The PDK used here is ASAP7 with modified .lib files: the timing, capacitance and power values were changed, while the .lef, .gds and wire RC files are unchanged. All results below are for the modified .lib, and differ from what the original PDK gives.

$ cat src/rtl/ps2_keycode_display.sv
// ps2_keycode_display: PS/2 set-2 scancode tracker feeding a shifting seven-segment digit register
// Ports:
//   clk, reset (async, active-high)
//   scancode_data/scancode_valid : received byte and its one-cycle strobe
//   clear_display                : synchronous clear of digits, count, last symbol and key state
//   display_flat                 : NUM_DIGITS glyphs, digit k at [7k+6:7k], digit 0 newest
//   last_symbol                  : last accepted symbol, 36 = none
//   symbol_valid                 : one-cycle pulse per accepted symbol
//   key_held                     : a recognised key is currently pressed
//   digit_count                  : non-blank digits, 0..NUM_DIGITS
module ps2_keycode_display #(
  parameter int NUM_DIGITS     = 6,
  parameter int ACTIVE_LOW_SEG = 1,
  parameter int REPEAT_FILTER  = 1
) (
  input  logic                    clk,
  input  logic                    reset,
  input  logic [7:0]              scancode_data,
  input  logic                    scancode_valid,
  input  logic                    clear_display,
  output logic [7*NUM_DIGITS-1:0] display_flat,
  output logic [5:0]              last_symbol,
  output logic                    symbol_valid,
  output logic                    key_held,
  output logic [3:0]              digit_count
);
  localparam int DW = 7*NUM_DIGITS;
  localparam logic [3:0] ND = 4'(NUM_DIGITS);
  localparam logic [6:0] BLANK = (ACTIVE_LOW_SEG != 0) ? 7'h7F : 7'h00;
  localparam logic [7:0] CODES [36] = '{
    8'h45, 8'h16, 8'h1E, 8'h26, 8'h25, 8'h2E, 8'h36, 8'h3D, 8'h3E, 8'h46,
    8'h1C, 8'h32, 8'h21, 8'h23, 8'h24, 8'h2B, 8'h34, 8'h33, 8'h43, 8'h3B,
    8'h42, 8'h4B, 8'h3A, 8'h31, 8'h44, 8'h4D, 8'h15, 8'h2D, 8'h1B, 8'h2C,
    8'h3C, 8'h2A, 8'h1D, 8'h22, 8'h35, 8'h1A};
  localparam logic [6:0] GLYPH [36] = '{
    7'h40, 7'h79, 7'h24, 7'h30, 7'h19, 7'h12, 7'h02, 7'h78, 7'h00, 7'h10,
    7'h08, 7'h00, 7'h46, 7'h40, 7'h06, 7'h0E, 7'h02, 7'h09, 7'h79, 7'h71,
    7'h09, 7'h47, 7'h40, 7'h2B, 7'h40, 7'h0C, 7'h40, 7'h08, 7'h12, 7'h07,
    7'h41, 7'h41, 7'h40, 7'h40, 7'h19, 7'h24};

  typedef enum logic [1:0] {IDLE, BREAK, EXT, EXT_BREAK} state_t;

  state_t          state_q, state_d;
  logic [DW-1:0]   disp_q, disp_d;
  logic [3:0]      cnt_q, cnt_d;
  logic [5:0]      last_q, last_d;
  logic            sv_q, sv_d;
  logic            held_q, held_d;
  logic [7:0]      code_q, code_d;
  logic [5:0]      sym;
  logic [6:0]      gl;
  logic            repeat_hit;

  always_comb begin
    sym = 6'd36;
    gl = 7'h7F;
    for (int i = 0; i < 36; i++)
      if (scancode_data == CODES[i]) begin
        sym = 6'(i);
        gl = GLYPH[i];
      end
    repeat_hit = (REPEAT_FILTER != 0) && held_q && (scancode_data == code_q);
    state_d = state_q;
    disp_d = disp_q;
    cnt_d = cnt_q;
    last_d = last_q;
    sv_d = 1'b0;
    held_d = held_q;
    code_d = code_q;
    if (clear_display) begin
      state_d = IDLE;
      disp_d = {NUM_DIGITS{BLANK}};
      cnt_d = 4'd0;
      last_d = 6'd36;
      held_d = 1'b0;
    end else if (scancode_valid) begin
      case (state_q)
        IDLE:
          if (scancode_data == 8'hF0) state_d = BREAK;
          else if (scancode_data == 8'hE0) state_d = EXT;
          else if (scancode_data == 8'h66) begin
            disp_d = DW'({BLANK, disp_q} >> 7);
            cnt_d = (cnt_q == 4'd0) ? cnt_q : cnt_q - 4'd1;
          end else if (sym != 6'd36 && !repeat_hit) begin
            disp_d = DW'({disp_q, (ACTIVE_LOW_SEG != 0) ? gl : ~gl});
            cnt_d = (cnt_q == ND) ? cnt_q : cnt_q + 4'd1;
            last_d = sym;
            sv_d = 1'b1;
            held_d = 1'b1;
            code_d = scancode_data;
          end
        BREAK: begin
          state_d = IDLE;
          held_d = (scancode_data == code_q) ? 1'b0 : held_q;
        end
        EXT: state_d = (scancode_data == 8'hF0) ? EXT_BREAK : IDLE;
        default: state_d = IDLE;
      endcase
    end
  end

  always_ff @(posedge clk or posedge reset)
    if (reset) begin
      state_q <= IDLE;
      disp_q <= {NUM_DIGITS{BLANK}};
      cnt_q <= 4'd0;
      last_q <= 6'd36;
      sv_q <= 1'b0;
      held_q <= 1'b0;
      code_q <= 8'h00;
    end else begin
      state_q <= state_d;
      disp_q <= disp_d;
      cnt_q <= cnt_d;
      last_q <= last_d;
      sv_q <= sv_d;
      held_q <= held_d;
      code_q <= code_d;
    end

  assign display_flat = disp_q;
  assign last_symbol = last_q;
  assign symbol_valid = sv_q;
  assign key_held = held_q;
  assign digit_count = cnt_q;
endmodule

$ cat config.mk
export PLATFORM = asap7
export DESIGN_NAME = ps2_keycode_display
export DESIGN_NICKNAME = d
export VERILOG_FILES = /design/src/rtl/ps2_keycode_display.sv
export SDC_FILE = /design/constraint.sdc
export NUM_CORES = 1
export LEC_CHECK = 0
export ABC_AREA = 1
export BUFFER_PORTS_ARGS = -buffer_cell BUFx2_ASAP7_75t_R
export CORE_ASPECT_RATIO = 0.5
export CORE_MARGIN = 0.5
export CORE_UTILIZATION = 50
export CORNER = TC
export CTS_CLUSTER_SIZE = 25
export DETAILED_ROUTE_END_ITERATION = 6
export PLACE_DENSITY = 0.71
export SETUP_SLACK_MARGIN = 2.0
export SLEW_MARGIN = 10
export SYNTH_ARGS = -nofsm -noshare
export SYNTH_HDL_FRONTEND = slang
export SYNTH_SLANG_ARGS = --single-unit
export TC_NLDM_LIB_FILES = /design/modified/asap7sc7p5t_AO_RVT_TT_nldm_211120.lib /design/modified/asap7sc7p5t_INVBUF_RVT_TT_nldm_220122.lib /design/modified/asap7sc7p5t_OA_RVT_TT_nldm_211120.lib /design/modified/asap7sc7p5t_SIMPLE_RVT_TT_nldm_211120.lib /design/modified/asap7sc7p5t_SEQ_RVT_TT_nldm_220123.lib
$ cat constraint.sdc
# times in ps, capacitances in fF
create_clock -name clk -period 563 [get_ports clk]
set_input_delay 28.15 -clock clk [delete_from_list [all_inputs] [get_ports clk]]
set_output_delay 28.15 -clock clk [all_outputs]
set_load 10 [all_outputs]
$ cat asap7_excerpts/config.mk
# Some lines of asap7/config.mk
# A value set with ?= is a default, which the design's own settings replace.
export DONT_USE_CELLS          = *x1p*_ASAP7* *xp*_ASAP7*
export DONT_USE_CELLS          += SDF* ICG*
export IO_PLACER_H             ?= M4
export IO_PLACER_V             ?= M5
export MIN_ROUTING_LAYER       ?= M2
export MIN_CLK_ROUTING_LAYER   ?= M4
export MAX_ROUTING_LAYER       ?= M7
$ cat asap7_excerpts/tech.lef
# Some lines of asap7/lef/asap7_tech_1x_201209.lef
LAYER M1
  TYPE ROUTING ;
  DIRECTION VERTICAL ;
  PITCH 0.036 ;
  WIDTH 0.018 ;
END M1
LAYER M2
  TYPE ROUTING ;
  DIRECTION HORIZONTAL ;
  WIDTH 0.018 ;
  PITCH 0.045 0.036 ;
END M2
LAYER M3
  TYPE ROUTING ;
  DIRECTION VERTICAL ;
  PITCH 0.036 ;
  WIDTH 0.018 ;
END M3
LAYER M4
  TYPE ROUTING ;
  DIRECTION HORIZONTAL ;
  PITCH 0.048 ;
  WIDTH 0.024 ;
END M4
LAYER M5
  TYPE ROUTING ;
  DIRECTION VERTICAL ;
  PITCH 0.048 ;
  WIDTH 0.024 ;
END M5
LAYER M6
  TYPE ROUTING ;
  DIRECTION HORIZONTAL ;
  PITCH 0.064 ;
  WIDTH 0.032 ;
END M6
LAYER M7
  TYPE ROUTING ;
  DIRECTION VERTICAL ;
  PITCH 0.064 ;
  WIDTH 0.032 ;
  TYPE ROUTING ;
  DIRECTION VERTICAL ;
END M7
# Some lines of asap7/lef/asap7sc7p5t_28_R_1x_220121a.lef
SITE asap7sc7p5t
  CLASS CORE ;
  SIZE 0.054 BY 0.270 ;
END asap7sc7p5t
$ cat asap7_excerpts/setRC.tcl
# Some lines of asap7/setRC.tcl
# Resistance in kohm and capacitance in fF, per um of wire. Final timing uses extracted values instead.
set_layer_rc -layer M2 -resistance 4.62311E-02 -capacitance 1.84542E-01
set_layer_rc -layer M3 -resistance 3.63251E-02 -capacitance 1.53955E-01
set_layer_rc -layer M4 -resistance 2.03083E-02 -capacitance 1.89434E-01
set_layer_rc -layer M5 -resistance 1.93005E-02 -capacitance 1.71593E-01
set_layer_rc -layer M6 -resistance 1.18619E-02 -capacitance 1.76146E-01
set_layer_rc -layer M7 -resistance 1.25311E-02 -capacitance 1.47030E-01
set_wire_rc -signal -resistance 3.23151E-02 -capacitance 1.73323E-01
set_wire_rc -clock -resistance 5.13971E-02 -capacitance 1.44549E-01
$ cat asap7_excerpts/modified/cells.lib
/* Modified .lib (not the original ASAP7 values) */
/* An excerpt, not the whole library; the values are the modified ones that the flow read. It holds,
   for a selection of cell families, the type with the most instances after synthesis of the first
   run. It also covers part of the worst setup path after synthesis of the first run. Delay tables
   are given for some arcs of that path, cut to the rows and columns near its slews and loads. Where
   several tables fit an arc's edges, the slowest sets its delay; tables that set no delay on this
   path are left out. The other tables are samples, cut to their first index points. All files have
   the units and conditions of the first. Other cells, attributes and tables are omitted. */
/* /design/modified/asap7sc7p5t_AO_RVT_TT_nldm_211120.lib (modified) */
library (asap7sc7p5t_AO_RVT_TT_nldm_211120) {
  delay_model : table_lookup;
  capacitive_load_unit (1,ff);
  leakage_power_unit : "1pW";
  time_unit : "1ps";
  voltage_unit : "1V";
  nom_voltage : 0.7;
  lu_table_template (delay_template_7x7_x1) {
    variable_1 : input_net_transition;
    variable_2 : total_output_net_capacitance;
  }
  cell (AO21x1_ASAP7_75t_R) {
    area : 0.08748;
    leakage_power () {
      value : 146.813;
    }
    pin (Y) {
      direction : output;
      function : "(A1 * A2) + (B)";
      max_capacitance : 46.08;
      timing () {
        related_pin : "B";
        timing_sense : positive_unate;
        timing_type : combinational;
        when : "(!A1 * A2)";
        cell_fall (delay_template_7x7_x1) {
          index_1 ("10, 20, 40");
          index_2 ("0.72, 1.44, 2.88");
          values ( \
            "30.22, 34.4006, 41.6116", \
            "33.7258, 37.8786, 45.1015", \
            "39.6501, 43.9429, 51.2832" \
          );
        }
      }
    }
    pin (A1) {
      direction : input;
      capacitance : 0.539344;
    }
    pin (A2) {
      direction : input;
      capacitance : 0.552919;
    }
    pin (B) {
      direction : input;
      capacitance : 0.553615;
    }
  }
}
/* /design/modified/asap7sc7p5t_INVBUF_RVT_TT_nldm_220122.lib (modified) */
library (asap7sc7p5t_INVBUF_RVT_TT_nldm_211120) {
  lu_table_template (delay_template_7x7_x1) {
    variable_1 : input_net_transition;
    variable_2 : total_output_net_capacitance;
  }
  cell (BUFx2_ASAP7_75t_R) {
    area : 0.0729;
    leakage_power () {
      value : 208.732;
    }
    pin (Y) {
      direction : output;
      function : "A";
      max_capacitance : 92.16;
    }
    pin (A) {
      direction : input;
      capacitance : 0.486194;
    }
  }
  cell (BUFx6f_ASAP7_75t_R) {
    area : 0.1458;
    pin (Y) {
      direction : output;
      function : "A";
      max_capacitance : 184.32;
      timing () {
        related_pin : "A";
        timing_sense : positive_unate;
        timing_type : combinational;
        cell_rise (delay_template_7x7_x1) {
          index_1 ("5, 10");
          index_2 ("5.76, 11.52");
          values ( \
            "18.8214, 23.4992", \
            "20.72, 25.4045" \
          );
        }
      }
    }
    pin (A) {
      direction : input;
      capacitance : 1.09461;
    }
  }
  cell (INVx1_ASAP7_75t_R) {
    area : 0.04374;
    leakage_power () {
      value : 74.1803;
    }
    pin (Y) {
      direction : output;
      function : "!A";
      max_capacitance : 46.08;
      timing () {
        related_pin : "A";
        timing_sense : negative_unate;
        timing_type : combinational;
        cell_fall (delay_template_7x7_x1) {
          index_1 ("80, 160");
          index_2 ("1.44, 2.88, 5.76");
          values ( \
            "37.4743, 52.4506, 74.4852", \
            "49.3575, 70.0975, 100.691" \
          );
        }
      }
    }
    pin (A) {
      direction : input;
      capacitance : 0.502142;
    }
  }
}
/* /design/modified/asap7sc7p5t_OA_RVT_TT_nldm_211120.lib (modified) */
library (asap7sc7p5t_OA_RVT_TT_nldm_211120) {
  lu_table_template (delay_template_7x7_x1) {
    variable_1 : input_net_transition;
    variable_2 : total_output_net_capacitance;
  }
  power_lut_template (power_template_7x7_x1) {
    variable_1 : input_transition_time;
    variable_2 : total_output_net_capacitance;
  }
  cell (OAI21x1_ASAP7_75t_R) {
    area : 0.11664;
    leakage_power () {
      value : 245.149;
    }
    pin (Y) {
      direction : output;
      function : "(!A1 * !A2) + (!B)";
      max_capacitance : 46.08;
      timing () {
        related_pin : "A2";
        timing_sense : negative_unate;
        timing_type : combinational;
        cell_fall (delay_template_7x7_x1) {
          index_1 ("10, 20");
          index_2 ("0.72, 1.44");
          values ( \
            "11.1635, 13.7346", \
            "13.5653, 16.4677" \
          );
        }
      }
      internal_power () {
        related_pin : "B";
        when : "(!A1 * A2)";
        rise_power (power_template_7x7_x1) {
          index_1 ("5, 10, 20");
          index_2 ("0.72, 1.44, 2.88");
          values ( \
            "0.394419, 0.398655, 0.405462", \
            "0.38293, 0.390602, 0.393391", \
            "0.377937, 0.38018, 0.389025" \
          );
        }
      }
    }
    pin (A1) {
      direction : input;
      capacitance : 0.901044;
    }
    pin (A2) {
      direction : input;
      capacitance : 0.771523;
    }
    pin (B) {
      direction : input;
      capacitance : 1.01306;
    }
  }
}
/* /design/modified/asap7sc7p5t_SIMPLE_RVT_TT_nldm_211120.lib (modified) */
library (asap7sc7p5t_SIMPLE_RVT_TT_nldm_211120) {
  lu_table_template (delay_template_7x7_x1) {
    variable_1 : input_net_transition;
    variable_2 : total_output_net_capacitance;
  }
  power_lut_template (power_template_7x7_x1) {
    variable_1 : input_transition_time;
    variable_2 : total_output_net_capacitance;
  }
  cell (AND3x1_ASAP7_75t_R) {
    area : 0.08748;
    leakage_power () {
      value : 98.7448;
    }
    pin (Y) {
      direction : output;
      function : "(A * B * C)";
      max_capacitance : 46.08;
      timing () {
        related_pin : "A";
        timing_sense : positive_unate;
        timing_type : combinational;
        cell_rise (delay_template_7x7_x1) {
          index_1 ("5, 10");
          index_2 ("0.72, 1.44, 2.88");
          values ( \
            "37.8925, 44.4361, 55.6268", \
            "40.1343, 46.7597, 57.8218" \
          );
        }
      }
    }
    pin (A) {
      direction : input;
      capacitance : 0.560267;
    }
    pin (B) {
      direction : input;
      capacitance : 0.525364;
    }
    pin (C) {
      direction : input;
      capacitance : 0.524675;
    }
  }
  cell (FAx1_ASAP7_75t_R) {
    area : 0.20412;
    leakage_power () {
      value : 335.259;
    }
    pin (CON) {
      direction : output;
      function : "(!A * !B) + (!A * !CI) + (!B * !CI)";
      max_capacitance : 46.08;
      timing () {
        related_pin : "CI";
        timing_sense : negative_unate;
        timing_type : combinational;
        when : "(!A * B)";
        cell_rise (delay_template_7x7_x1) {
          index_1 ("40, 80");
          index_2 ("1.44, 2.88");
          values ( \
            "40.9215, 54.0548", \
            "53.6591, 69.2574" \
          );
        }
      }
    }
    pin (SN) {
      direction : output;
      function : "(A * B * !CI) + (A * !B * CI) + (!A * B * CI) + (!A * !B * !CI)";
      max_capacitance : 46.08;
    }
    pin (A) {
      direction : input;
      capacitance : 1.51638;
    }
    pin (B) {
      direction : input;
      capacitance : 1.65727;
    }
    pin (CI) {
      direction : input;
      capacitance : 1.2404;
    }
  }
  cell (NAND2x1_ASAP7_75t_R) {
    area : 0.08748;
    leakage_power () {
      value : 93.9726;
    }
    pin (Y) {
      direction : output;
      function : "(!A) + (!B)";
      max_capacitance : 46.08;
      timing () {
        related_pin : "B";
        timing_sense : negative_unate;
        timing_type : combinational;
        cell_rise (delay_template_7x7_x1) {
          index_1 ("10, 20, 40");
          index_2 ("0.72, 1.44");
          values ( \
            "15.5479, 20.148", \
            "20.3619, 25.6732", \
            "27.1971, 34.4438" \
          );
        }
      }
    }
    pin (A) {
      direction : input;
      capacitance : 1.16842;
    }
    pin (B) {
      direction : input;
      capacitance : 1.16859;
    }
  }
  cell (NOR2x1_ASAP7_75t_R) {
    area : 0.08748;
    leakage_power () {
      value : 95.1928;
    }
    pin (Y) {
      direction : output;
      function : "(!A * !B)";
      max_capacitance : 46.08;
      timing () {
        related_pin : "A";
        timing_sense : negative_unate;
        timing_type : combinational;
        cell_fall (delay_template_7x7_x1) {
          index_1 ("20, 40, 80");
          index_2 ("2.88, 5.76, 11.52");
          values ( \
            "26.1956, 37.7162, 60.6872", \
            "34.52, 46.4751, 69.8406", \
            "46.492, 62.5246, 87.6839" \
          );
        }
      }
      internal_power () {
        related_pin : "B";
        rise_power (power_template_7x7_x1) {
          index_1 ("5, 10, 20");
          index_2 ("0.72, 1.44, 2.88");
          values ( \
            "0.223519, 0.2279, 0.231048", \
            "0.216433, 0.223173, 0.225043", \
            "0.211567, 0.215159, 0.21915" \
          );
        }
      }
    }
    pin (A) {
      direction : input;
      capacitance : 1.22166;
    }
    pin (B) {
      direction : input;
      capacitance : 1.24096;
    }
  }
  cell (OR4x1_ASAP7_75t_R) {
    area : 0.10206;
    leakage_power () {
      value : 80.8325;
    }
    pin (Y) {
      direction : output;
      function : "(A) + (B) + (C) + (D)";
      max_capacitance : 46.08;
      timing () {
        related_pin : "A";
        timing_sense : positive_unate;
        timing_type : combinational;
        cell_rise (delay_template_7x7_x1) {
          index_1 ("5, 10");
          index_2 ("0.72, 1.44, 2.88");
          values ( \
            "23.3489, 28.6526, 38.7264", \
            "26.2811, 31.5597, 41.6428" \
          );
        }
      }
    }
    pin (A) {
      direction : input;
      capacitance : 0.61406;
    }
    pin (B) {
      direction : input;
      capacitance : 0.568411;
    }
    pin (C) {
      direction : input;
      capacitance : 0.56421;
    }
    pin (D) {
      direction : input;
      capacitance : 0.584249;
    }
  }
  cell (TIEHIx1_ASAP7_75t_R) {
    area : 0.04374;
    leakage_power () {
      value : 1.11358;
    }
    pin (H) {
      direction : output;
      function : "1";
    }
  }
  cell (XNOR2x2_ASAP7_75t_R) {
    area : 0.16038;
    leakage_power () {
      value : 324.056;
    }
    pin (Y) {
      direction : output;
      function : "(A * B) + (!A * !B)";
      max_capacitance : 92.16;
      timing () {
        related_pin : "A";
        timing_sense : positive_unate;
        timing_type : combinational;
        when : "B";
        cell_rise (delay_template_7x7_x1) {
          index_1 ("5, 10");
          index_2 ("1.44, 2.88, 5.76");
          values ( \
            "32.6224, 38.1279, 47.5826", \
            "34.3424, 39.8472, 49.3038" \
          );
        }
      }
    }
    pin (A) {
      direction : input;
      capacitance : 1.07965;
    }
    pin (B) {
      direction : input;
      capacitance : 1.04379;
    }
  }
}
/* /design/modified/asap7sc7p5t_SEQ_RVT_TT_nldm_220123.lib (modified) */
library (asap7sc7p5t_SEQ_RVT_TT_nldm_220123) {
  lu_table_template (delay_template_7x7) {
    variable_1 : input_net_transition;
    variable_2 : total_output_net_capacitance;
  }
  power_lut_template (passive_power_template_7x1) {
    variable_1 : input_transition_time;
  }
  cell (DFFASRHQNx1_ASAP7_75t_R) {
    area : 0.37908;
    leakage_power () {
      value : 502.086;
    }
    pin (QN) {
      direction : output;
      function : "IQN";
      max_capacitance : 46.08;
      timing () {
        related_pin : "CLK";
        timing_sense : non_unate;
        timing_type : rising_edge;
        cell_rise (delay_template_7x7) {
          index_1 ("5, 10, 20");
          index_2 ("0.72, 1.44, 2.88");
          values ( \
            "64.1075, 70.5907, 81.252", \
            "66.2634, 72.7445, 83.413", \
            "70.4576, 76.9604, 87.6174" \
          );
        }
      }
    }
    pin (CLK) {
      direction : input;
      capacitance : 0.430496;
      internal_power () {
        when : "(!D * !RESETN * !SETN * !QN)";
        rise_power (passive_power_template_7x1) {
          index_1 ("5, 10");
          values ( \
            "0.218951, 0.216569" \
          );
        }
      }
    }
    pin (D) {
      direction : input;
      capacitance : 0.522361;
    }
    pin (RESETN) {
      direction : input;
      capacitance : 0.688005;
    }
    pin (SETN) {
      direction : input;
      capacitance : 1.00389;
    }
    ff (IQN,IQNN) {
      clear : "!SETN";
      clocked_on : "CLK";
      next_state : "!D";
      preset : "!RESETN";
    }
  }
}
(results with the modified .lib)
# Cells and area after synthesis of the first run, for the excerpt's cell types
# cell_type count area_um2
set synth_cell_usage {}
lappend synth_cell_usage {OAI21x1 91 10.614}
lappend synth_cell_usage {INVx1 85 3.718}
lappend synth_cell_usage {DFFASRHQNx1 64 24.261}
lappend synth_cell_usage {NOR2x1 53 4.636}
lappend synth_cell_usage {NAND2x1 51 4.461}
lappend synth_cell_usage {AO21x1 44 3.849}
lappend synth_cell_usage {BUFx2 20 1.458}
lappend synth_cell_usage {AND3x1 11 0.962}
lappend synth_cell_usage {XNOR2x2 9 1.443}
lappend synth_cell_usage {OR4x1 8 0.816}
lappend synth_cell_usage {BUFx6f 7 1.021}
lappend synth_cell_usage {FAx1 1 0.204}
lappend synth_cell_usage {TIEHIx1 1 0.044}
lappend synth_cell_usage {{other types (27)} 177 22.074}
lappend synth_cell_usage {{all cells} 622 79.563}

# Worst setup path after synthesis of the first run, arc by arc
# Ideal clock, no wire load.
dict set report synth_path_start {
  kind {input port to flip-flop}
  port_arrival_ps 28.2
}
# cell_type pins edges input_slew_ps output_load_fF cell_delay_ps out_arrival_ps
set synth_arcs {}
lappend synth_arcs {BUFx6f A->Y rise->rise 0.0 8.29 19.0 47.1}
lappend synth_arcs {INVx3 A->Y rise->fall 18.1 6.91 24.6 71.7}
lappend synth_arcs {NAND2x1 B->Y fall->rise 30.2 1.18 27.8 99.6}
lappend synth_arcs {NOR2x1 A->Y rise->fall 30.1 4.61 37.4 137.0}
lappend synth_arcs {NAND2x2 A->Y fall->rise 48.0 5.97 53.4 190.4}
lappend synth_arcs {INVx2 A->Y rise->fall 61.9 8.29 54.2 244.6}
lappend synth_arcs {FAx1 CI->CON fall->rise 63.7 1.55 49.5 294.1}
lappend synth_arcs {INVx1 A->Y rise->fall 87.7 1.79 42.4 336.6}
lappend synth_arcs {NOR2x1 B->Y fall->rise 48.5 0.47 18.2 354.8}
lappend synth_arcs {OA21x2 A2->Y rise->rise 32.0 1.32 34.2 389.0}
lappend synth_arcs {OAI21x1 A2->Y rise->fall 16.0 0.55 12.0 400.9}
lappend synth_arcs {AO21x1 B->Y fall->fall 34.2 0.89 38.9 439.9}
lappend synth_arcs {OAI21x1 A1->Y fall->rise 19.4 0.52 17.0 456.9}
dict set report synth_path_end {
  t_arrival_ps 456.9
  required_time_ps 528.0
  slack_ps 71.1
}

(results with the modified .lib)
==> results of run 1 <==
==> sequential cells by signal, indices dropped and copies added (netlist names) <==
signal and flops:
display_flat 42, state_q 2, last_symbol 6, key_held 1, code_q 8, digit_count 4
symbol_valid 1
==> cell usage in the layout, fill, tap and decap left out, types with 5 or more instances in the layout <==
cell and n:
BUFx3 33, OAI21x1 91, TIEHIx1 64, XNOR2x2 9, BUFx6f 6, OR4x1 8
AO21x1 44, AND2x2 7, BUFx4 9, BUFx2 71, INVx1 83, INVx2 15
NOR2x2 14, NOR2x1 53, DFFASRHQNx1 64, INVx4 6, NOR3x1 5, OA211x2 31
AND3x1 11, AOI21x1 10, NAND2x1 51, NAND2x2 31, OA21x2 16, OAI22x1 8
==> synthesized netlist by cell type (2+ instances only) <==
library cell  count
AND2x2            7
AND3x1           11
AND4x1            4
AO21x1           44
AO22x1            3
AOI21x1          10
BUFx12f           7
BUFx2            20
BUFx3             2
BUFx6f            7
DFFASRHQNx1      64
INVx1            85
INVx2            14
INVx4             4
INVx5             2
INVx6             2
NAND2x1          51
NAND2x2          31
NAND3x1           4
NOR2x1           53
NOR2x2           14
NOR3x1            5
OA211x2          31
OA21x2           16
OAI21x1          91
OAI22x1           8
OR3x1             4
OR4x1             8
XNOR2x2           9
==> worst max path at each step <==
| stage | cells past startpoint | slack [ps] | endpoint | start |
|---|---|---|---|---|
| global placement | 16 | 13 | display_flat[13] | scancode_data[0] |
| finish | 17 | 73 | display_flat[41] | scancode_data[5] |
| detailed placement | 16 | 5 | display_flat[13] | scancode_data[0] |
| global route | 17 | 60 | display_flat[41] | scancode_data[5] |
| floorplan | 1 | 38 | display_flat[0] | reset |
| CTS | 17 | 80 | display_flat[41] | scancode_data[5] |
==> power by group <==
part / switching [mW] / leakage (nW) / total (mW) / internal (mW)
Clock: 0.0531 / 2.68 / 0.0966 / 0.0435
Combinational: 0.200 / 79.8 / 0.305 / 0.105
Sequential: 0.0207 / 19.2 / 0.142 / 0.121
Total: 0.274 / 102 / 0.543 / 0.269
==> critical path: cells and delay by family <==
family / cells / cell delay (ps)
AOI/OAI and AO/OA: 4 / 114
buffers and inverters: 6 / 166
and+or+nand+nor: 7 / 216
==> final cells by class <==
class	instances	area [um2]
tie cells	64	2.799
flip-flops and latches	64	24.26
repair buffers	109	8.865
multi-input cells	412	45.26
inverters	108	5.438
clock buffers	11	1.108
well taps	64	1.866
fillers	860	63.26
clock inverters	5	0.6415
==> routing by layer <==
layer | up-vias | share of wire
M6 | 0 | 0
M4 | 62 | 0.084
M5 | 0 | 0.023
M3 | 332 | 0.50
M2 | 3243 | 0.40
M7 | - | 0
M1 | 2253 | -
==> stage by stage <==
step | hold WS (ps) | instances | worst slack, ps
after floorplan | 32.07 | 685 | 37.97
after global routing | 1.694 | 837 | 59.59
final | 2.486 | 837 | 73.06
after CTS | 2.390 | 837 | 79.60
after detailed placement | 65.49 | 816 | 5.010
after global placement | 64.94 | 816 | 13.50
==> kinds of logic after synthesis <==
logic type / after synthesis / synth area share
compound gates: 206 / 0.2872
buf+inv: 145 / 0.1257
flops: 64 / 0.3049
simple gates: 195 / 0.2589
xor+xnor: 10 / 0.02016
fa+ha+maj: 1 / 0.002566
other cells: 1 / 0.0005498
==> flow_metrics.py, run 1 <==
metrics = {
    "clock_network": {
        "postCtsSetupBuffers": 0,
        "cts_root_buf": "BUFx4",
        "cts_tree": "done",
        "clkSinkCount": 64,
        "clock_path_buffers": 2,
        "clk_pin_slew_ps": 26,
        "ctsHoldBuffers": 5,
        "ctsResizeCount": 0,
        "cts_made_buffers": 9,
        "htreeDepth": 3,
        "clock_latency_ps": 70,
    },
    "cells_and_area": {
        "syn_to_final_growth_pct": 13.41,
        "final_cell_area_um2": 90.24,
        "nets": 781,
        "fin_util": 0.5879,
        "drive_gt1_frac": 0.3389,
        "antennaDiodeCount": 0,
    },
    "floorplan": {
        "initial_core_util": 0.5183,
        "num_rows": 32,
        "die_h_um": 9.920,
        "core-area_um2": 153.5,
        "ios": 66,
        "die_area_um2": 186.9,
        "die_x_um": 18.84,
    },
    "worst_hold_path": {
        "whs_endpoint": "code_q[4]",
        "whs_path_depth": 3,
        "min_from": "scancode_data[4]",
        "hp-class": "input port to register",
    },
    "timing": {
        "finalHoldViolCount": 0,
        "finalClockSkew_ps": 4.162,
        "fmax_mhz": 2041,
        "relSlewSlack": 0.4150,
        "tns_ps": 0,
        "rsz0062_at_grt": "no",
        "period_share": 0.8702,
        "drv_slew": 0,
        "period_minus_slack_ps": 489.9,
        "tightest_slew_ps": 187.2,
        "setup_viol": 0,
    },
    "worst_setup_path": {
        "cpPeakStageDelay_ps": 59,
        "cp.arrival_ps": 536,
        "worstPathCellList": "BUFx2 -> BUFx2 -> INVx6 -> NOR2x2 -> NAND2x2 -> INVx4 -> OA21x2 -> NOR2x2 -> AND2x4 -> NAND2x2 -> NOR2x1 -> AOI21x1 -> OAI21x1 -> BUFx6f -> BUFx3 -> NAND2x1 -> OAI21x1",
        "critical_path.max_fanout": 14,
        "r2r_end": "display_flat[41]",
        "ff2ff_path_depth": 10,
        "required_ps": 609,
        "critical_path_class": "input port to register",
        "cp-start-kind": "input port",
        "end_kind": "register",
        "critical_path.slowest_cell": "NAND2x2",
        "r2r_start": "code_q[7]",
        "r2r_slack_ps": 79,
    },
    "power_and_ir_drop": {
        "total_power_uw": 543.3,
        "power_density_nw_per_um2": 6021,
        "p_leak_nw": 101.7,
        "vdd_ir_drop_max_v": 0.001555,
    },
    "detailed_routing": {
        "via_count": 5890,
        "post-route-drc-count": 0,
        "drt-initial-drc-count": 152,
        "dr_wl_m4_um": 136,
        "dr.pass1.iters": 4,
        "via_per_inst": 7.037,
        "drtAntennaViolNets": 0,
        "routed_wl_mm": 1.618,
        "wl_per_cell_um": 1.933,
        "wl_m2_um": 640,
        "m3_length_um": 803,
    },
    "logic_synthesis": {
        "synth-seq-cells": 64,
        "netlist_top_cells_area": "DFFASRHQNx1 30%, OAI21x1 13%, NOR2x1 5.8%, NAND2x2 5.7%, NAND2x1 5.6%",
        "ys_warn_count": 1,
        "syn_avg_cell_area_um2": 0.1279,
        "dominantRegCellSynth": "DFFASRHQNx1",
        "synth.distinct_cells": 40,
        "postSynth.asyncResetShare": 1.000,
        "synthCells": 622,
        "synth_area_leader_cell": "DFFASRHQNx1",
        "synth_seq_area_share": 0.3049,
        "synth_top_area_frac": 0.3049,
        "syn_area_um2": 79.56,
    },
    "global_routing": {
        "grt_pass1_wl_mm": 2.607,
        "grt_usage": 0.1088,
        "first_global_vias": 5255,
        "gr-usage-m2": 0.2615,
        "globalRoutem3Util": 0.2200,
        "m4_usage": 0.02650,
        "grt_overflow": 0,
        "grt_max_degree": 46,
        "busiest_layer": "M2",
    },
    "place": {
        "io_buffers": 65,
        "gp_congestion": 0.5886,
        "dpl_cell_area_um2": 88.12,
        "dp_hpwl_mm": 1.221,
    },
    "run": {
        "drv_cap": 0,
    },
    "status": {
        "status": "finished, final reports clean",
    },
}
(Power assumes the default switching activity.)
==> run 2, diff against run 1 <==
==> constraint.sdc (replaced) <==
# times in ps, capacitances in fF
create_clock -name clk -period 563 [get_ports clk]
set_input_delay 56.3 -clock clk [delete_from_list [all_inputs] [get_ports clk]]
set_output_delay 56.3 -clock clk [all_outputs]
set_load 10 [all_outputs]
(results with the modified .lib)
==> flow_metrics.py, run 2 (synthesized netlist as in run 1, its figures left out) <==
metrics = {
    "global_routing": {
        "grt_overflow": 0,
        "gr-usage-m2": 0.2677,
        "grt_usage": 0.1118,
        "busiest_layer": "M2",
        "grt_max_degree": 46,
        "m4_usage": 0.02609,
        "grt_pass1_wl_mm": 2.669,
        "first_global_vias": 5448,
        "globalRoutem3Util": 0.2279,
    },
    "cells_and_area": {
        "nets": 791,
        "syn_to_final_growth_pct": 15.58,
        "drive_gt1_frac": 0.3474,
        "final_cell_area_um2": 91.96,
        "layout_commonest_cell": "OAI21x1",
        "largest_reg_flops": 42,
        "antennaDiodeCount": 0,
        "fin_util": 0.5991,
        "fillers": 844,
        "final_cell_mix": "91 x OAI21x1, 83 x INVx1, 65 x BUFx2",
    },
    "worst_setup_path": {
        "cp.arrival_ps": 539,
        "critical_path_class": "input port to register",
        "critical_path.max_fanout": 11,
        "required_ps": 608,
        "end_kind": "register",
        "cp-start-kind": "input port",
    },
    "floorplan": {
        "initial_core_util": 0.5183,
        "die_x_um": 18.84,
        "die_area_um2": 186.9,
        "core-area_um2": 153.5,
        "num_rows": 32,
        "die_h_um": 9.920,
        "ios": 66,
    },
    "power_and_ir_drop": {
        "swShare": 0.4706,
        "p_leak_nw": 107.3,
        "vdd_ir_drop_max_v": 0.001549,
        "p_clk_frac": 0.232,
        "power_density_nw_per_um2": 6342,
        "switchingPower_uw": 274.5,
        "power_frac_seq": 0.244,
        "combPwrFrac": 0.525,
        "internal_power_uw": 308.6,
    },
    "detailed_routing": {
        "post-route-drc-count": 0,
        "drtAntennaViolNets": 0,
        "wl_per_cell_um": 1.949,
        "via_per_inst": 7.073,
        "via_count": 5991,
        "routed_wl_mm": 1.651,
        "dr.pass1.iters": 4,
        "drt-initial-drc-count": 174,
    },
    "clock_network": {
        "clock_latency_ps": 70,
        "cts_made_buffers": 9,
        "ctsHoldBuffers": 0,
        "cts_tree": "done",
        "clk_pin_slew_ps": 26,
        "cts_root_buf": "BUFx4",
        "ctsResizeCount": 0,
        "clkSinkCount": 64,
        "htreeDepth": 3,
        "clock_path_buffers": 2,
        "postCtsSetupBuffers": 0,
    },
    "timing": {
        "period_share": 0.8781,
        "period_minus_slack_ps": 494.3,
        "tns_ps": 0,
        "fmax_mhz": 2023,
        "finalHoldViolCount": 0,
        "rsz0062_at_grt": "no",
        "drv_slew": 0,
        "finalClockSkew_ps": 5.037,
        "setup_viol": 0,
        "tightest_slew_ps": 191.4,
        "relSlewSlack": 0.4020,
    },
    "place": {
        "dp_hpwl_mm": 1.268,
        "io_buffers": 65,
        "dpl_cell_area_um2": 89.43,
        "gp_congestion": 0.5997,
    },
    "run": {
        "drv_cap": 0,
    },
    "worst_hold_path": {
        "hp-class": "input port to register",
    },
    "status": {
        "status": "finished, final reports clean",
    },
}
-- run 2: layout make-up --
cell class / count / area (um2) / share of cell area
sequential: 64 / 24.26 / 0.2638
multi-input combinational: 412 / 45.26 / 0.4922
tap: 64 / 1.866 / 0.02029
clock inverter: 4 / 0.6124 / 0.006659
inverter: 108 / 5.438 / 0.05914
clock buffer: 12 / 1.910 / 0.02077
timing repair buffer: 119 / 9.812 / 0.1067
tie: 64 / 2.799 / 0.03044
-- run 2: worst max-delay path, stage by stage --
cell and delay [ps]:
BUFx2 32, INVx5 29, NOR2x1 36, NAND2x1 66, NOR2x1 38, NOR2x1 29
INVx1 25, NOR2x1 24, INVx1 24, NOR2x1 24, AOI21x1 23, OAI21x1 23
BUFx6f 29, BUFx3 37, NAND2x1 23, OAI21x1 14
-- run 2: per-layer routing --
metal	vias to the layer above	part of all wire	wire length, um
M7	-	0	0
M6	0	0	0
M5	0	0.019	32
M4	53	0.096	159
M3	373	0.50	827
M2	3292	0.38	632
M1	2273	-	-
-- run 2: path summary, 6_finish.rpt --
check / startpoint / endpoint / slack, ps / depth (start not counted)
max: scancode_data[3] / display_flat[11] / 69 / 16
min: scancode_data[1] / code_q[1] / 13 / 3
max reg2reg: code_q[7] / last_symbol[4] / 76 / 11
min reg2reg: last_symbol[0] / last_symbol[0] / 68 / 1
max in group asynchronous: reset / display_flat[20] / 387 / 3
min in group asynchronous: reset / key_held / 14 / 2
-- run 2: metrics by stage --
stage	power, mW	cells	hold slack (ps)	setup WS [ps]
floorplan	0.4061	685	60.22	9.818
global placement	0.4489	831	68.80	1.444
detailed placement	0.4513	831	69.95	-4.561
CTS	0.5852	847	12.16	74.79
global route	0.6014	847	10.23	54.85
finish	0.5832	847	13.07	68.65
-- run 2: power groups by stage --
stage / clock network (mW) / logic, mW / registers [mW]
floorplan: 0 / 0.266 / 0.140
global placement: 0 / 0.305 / 0.144
detailed placement: 0 / 0.307 / 0.145
CTS: 0.136 / 0.307 / 0.142
global route: 0.141 / 0.317 / 0.144
finish: 0.135 / 0.306 / 0.142
==> run 3, diff against run 2 <==
--- a/config.mk
+++ b/config.mk
@@ -11,8 +11,10 @@
 export CORE_MARGIN = 0.5
 export CORE_UTILIZATION = 50
 export CORNER = TC
+export CTS_CLUSTER_DIAMETER = 30
 export CTS_CLUSTER_SIZE = 25
 export DETAILED_ROUTE_END_ITERATION = 6
+export GPL_TIMING_DRIVEN = 0
 export PLACE_DENSITY = 0.71
 export SETUP_SLACK_MARGIN = 2.0
 export SLEW_MARGIN = 10
(results with the modified .lib)
==> flow_metrics.py, run 3 (synthesized netlist as in run 1, its figures left out) <==
metrics = {
    "timing": {
        "relSlewSlack": 0.6548,
        "drv_slew": 0,
        "setup_viol": 0,
        "fmax_mhz": 1932,
        "period_minus_slack_ps": 517.6,
        "finalHoldViolCount": 0,
        "rsz0062_at_grt": "no",
        "tightest_slew_ps": 110.5,
        "period_share": 0.9194,
        "finalClockSkew_ps": 4.744,
    },
    "place": {
        "io_buffers": 59,
        "dp_hpwl_mm": 1.297,
        "gp_congestion": 0.5729,
    },
    "power_and_ir_drop": {
        "p_leak_nw": 104.1,
        "power_density_nw_per_um2": 6226,
        "total_power_uw": 569.2,
        "vdd_ir_drop_max_v": 0.001707,
    },
    "floorplan": {
        "initial_core_util": 0.5183,
        "num_rows": 32,
        "ios": 66,
        "die_x_um": 18.84,
        "die_h_um": 9.920,
        "die_area_um2": 186.9,
        "core-area_um2": 153.5,
    },
    "worst_setup_path": {
        "r2r_slack_ps": 65,
        "cp.arrival_ps": 562,
        "r2r_end": "code_q[7]",
        "ff2ff_path_depth": 10,
        "required_ps": 608,
        "end_kind": "register",
        "critical_path_class": "input port to register",
        "cp-start-kind": "input port",
        "critical_path.max_fanout": 10,
        "r2r_start": "code_q[7]",
    },
    "worst_hold_path": {
        "whs_path_depth": 3,
        "min_from": "scancode_data[5]",
        "hp-class": "input port to register",
        "whs_endpoint": "code_q[5]",
    },
    "clock_network": {
        "clock_path_buffers": 2,
        "ctsResizeCount": 0,
        "htreeDepth": 3,
        "cts_root_buf": "BUFx4",
        "clk_pin_slew_ps": 25,
        "cts_tree": "done",
        "clkSinkCount": 64,
        "postCtsSetupBuffers": 0,
        "clock_latency_ps": 69,
        "cts_made_buffers": 9,
    },
    "global_routing": {
        "first_global_vias": 5317,
        "grt_pass1_wl_mm": 2.625,
        "grt_usage": 0.1097,
        "grt_overflow": 0,
        "grt_max_degree": 28,
    },
    "cells_and_area": {
        "largest_reg_flops": 42,
        "antennaDiodeCount": 0,
        "drive_gt1_frac": 0.3290,
        "fin_util": 0.5956,
        "syn_to_final_growth_pct": 14.90,
        "nets": 771,
        "layout_commonest_cell": "OAI21x1",
        "final_cell_mix": "91 x OAI21x1, 84 x INVx1, 80 x BUFx2",
    },
    "detailed_routing": {
        "via_per_inst": 7.052,
        "post-route-drc-count": 0,
        "wl_per_cell_um": 1.966,
        "via_count": 5832,
        "drt-initial-drc-count": 113,
        "routed_wl_mm": 1.626,
        "drtAntennaViolNets": 0,
        "dr.pass1.iters": 4,
    },
    "status": {
        "status": "finished, final reports clean",
    },
    "run": {
        "drv_cap": 0,
    },
}
==> run 3: layout make-up <==
| class | count | area (um2) |
|---|---|---|
| Inverter | 108 | 5.438 |
| Multi-Input combinational cell | 412 | 45.26 |
| Clock inverter | 5 | 0.6998 |
| Clock buffer | 11 | 1.473 |
| Timing Repair Buffer | 62 | 5.016 |
| Tap cell | 64 | 1.866 |
| Sequential cell | 64 | 24.26 |
| Buffer | 37 | 4.607 |
| Fill cell | 889 | 62.08 |
| Tie cell | 64 | 2.799 |
==> run 3: worst max-delay path, stage by stage <==
cell,delay [ps]
BUFx2,28
INVx4,21
NOR2x2,21
NAND2x2,42
INVx2,32
OA21x2,51
NOR2x2,34
AND2x4,61
NAND2x2,24
NOR2x1,26
AOI21x1,31
OAI21x1,19
BUFx6f,30
BUFx12f,29
BUFx12f,27
OAI21x1,16
==> run 3: repair_timing <==
| action | CTS | global route |
|---|---|---|
| hold buffers | 1 | 0 |
| endpoints found under the setup margin | 0 | 0 |
| endpoints found under the hold margin | 14 | 0 |
==> run 3: worst max path at each step <==
stage                     start               end  slack, ps  depth (start not counted)
2_1_floorplan             reset   display_flat[0]         10                          1
3_3_place_gp              reset  display_flat[23]       -151                          2
3_5_place_dp   scancode_data[6]   display_flat[1]        -28                         16
4_1_cts        scancode_data[6]   display_flat[1]         53                         16
6_report       scancode_data[6]   display_flat[1]         45                         16
5_1_grt        scancode_data[6]   display_flat[1]         31                         16
==> run 3: layer usage <==
metal | global-route usage | share of wire | routed length (um)
M7 | 0 | 0 | 0
M6 | 0 | 0 | 0
M5 | 0.01951 | 0.022 | 36
M4 | 0.02878 | 0.095 | 154
M3 | 0.2210 | 0.49 | 798
M2 | 0.2630 | 0.39 | 637
==> run 3: power by group <==
part	leakage (nW)	internal [mW]	total, mW	switching, mW
combinational	81.0	0.110	0.311	0.201
sequential	19.2	0.121	0.143	0.0214
clock	3.80	0.0626	0.116	0.0533
total	104	0.294	0.569	0.275
==> run 3: stage by stage <==
stage / std cells / area, um2 / setup WS, ps / setup TNS [ps] / hold WS, ps
2_1_floorplan: 685 / 82.32 / 9.818 / 0 / 60.22
6_report: 827 / 91.42 / 45.39 / 0 / 7.593
5_1_grt: 827 / 91.42 / 30.56 / 0 / 5.342
4_1_cts: 827 / 91.42 / 52.64 / 0 / 6.083
3_3_place_gp: 808 / 88.49 / -151.4 / -7406 / 68.94
3_5_place_dp: 810 / 89.17 / -28.19 / -1076 / 69.59
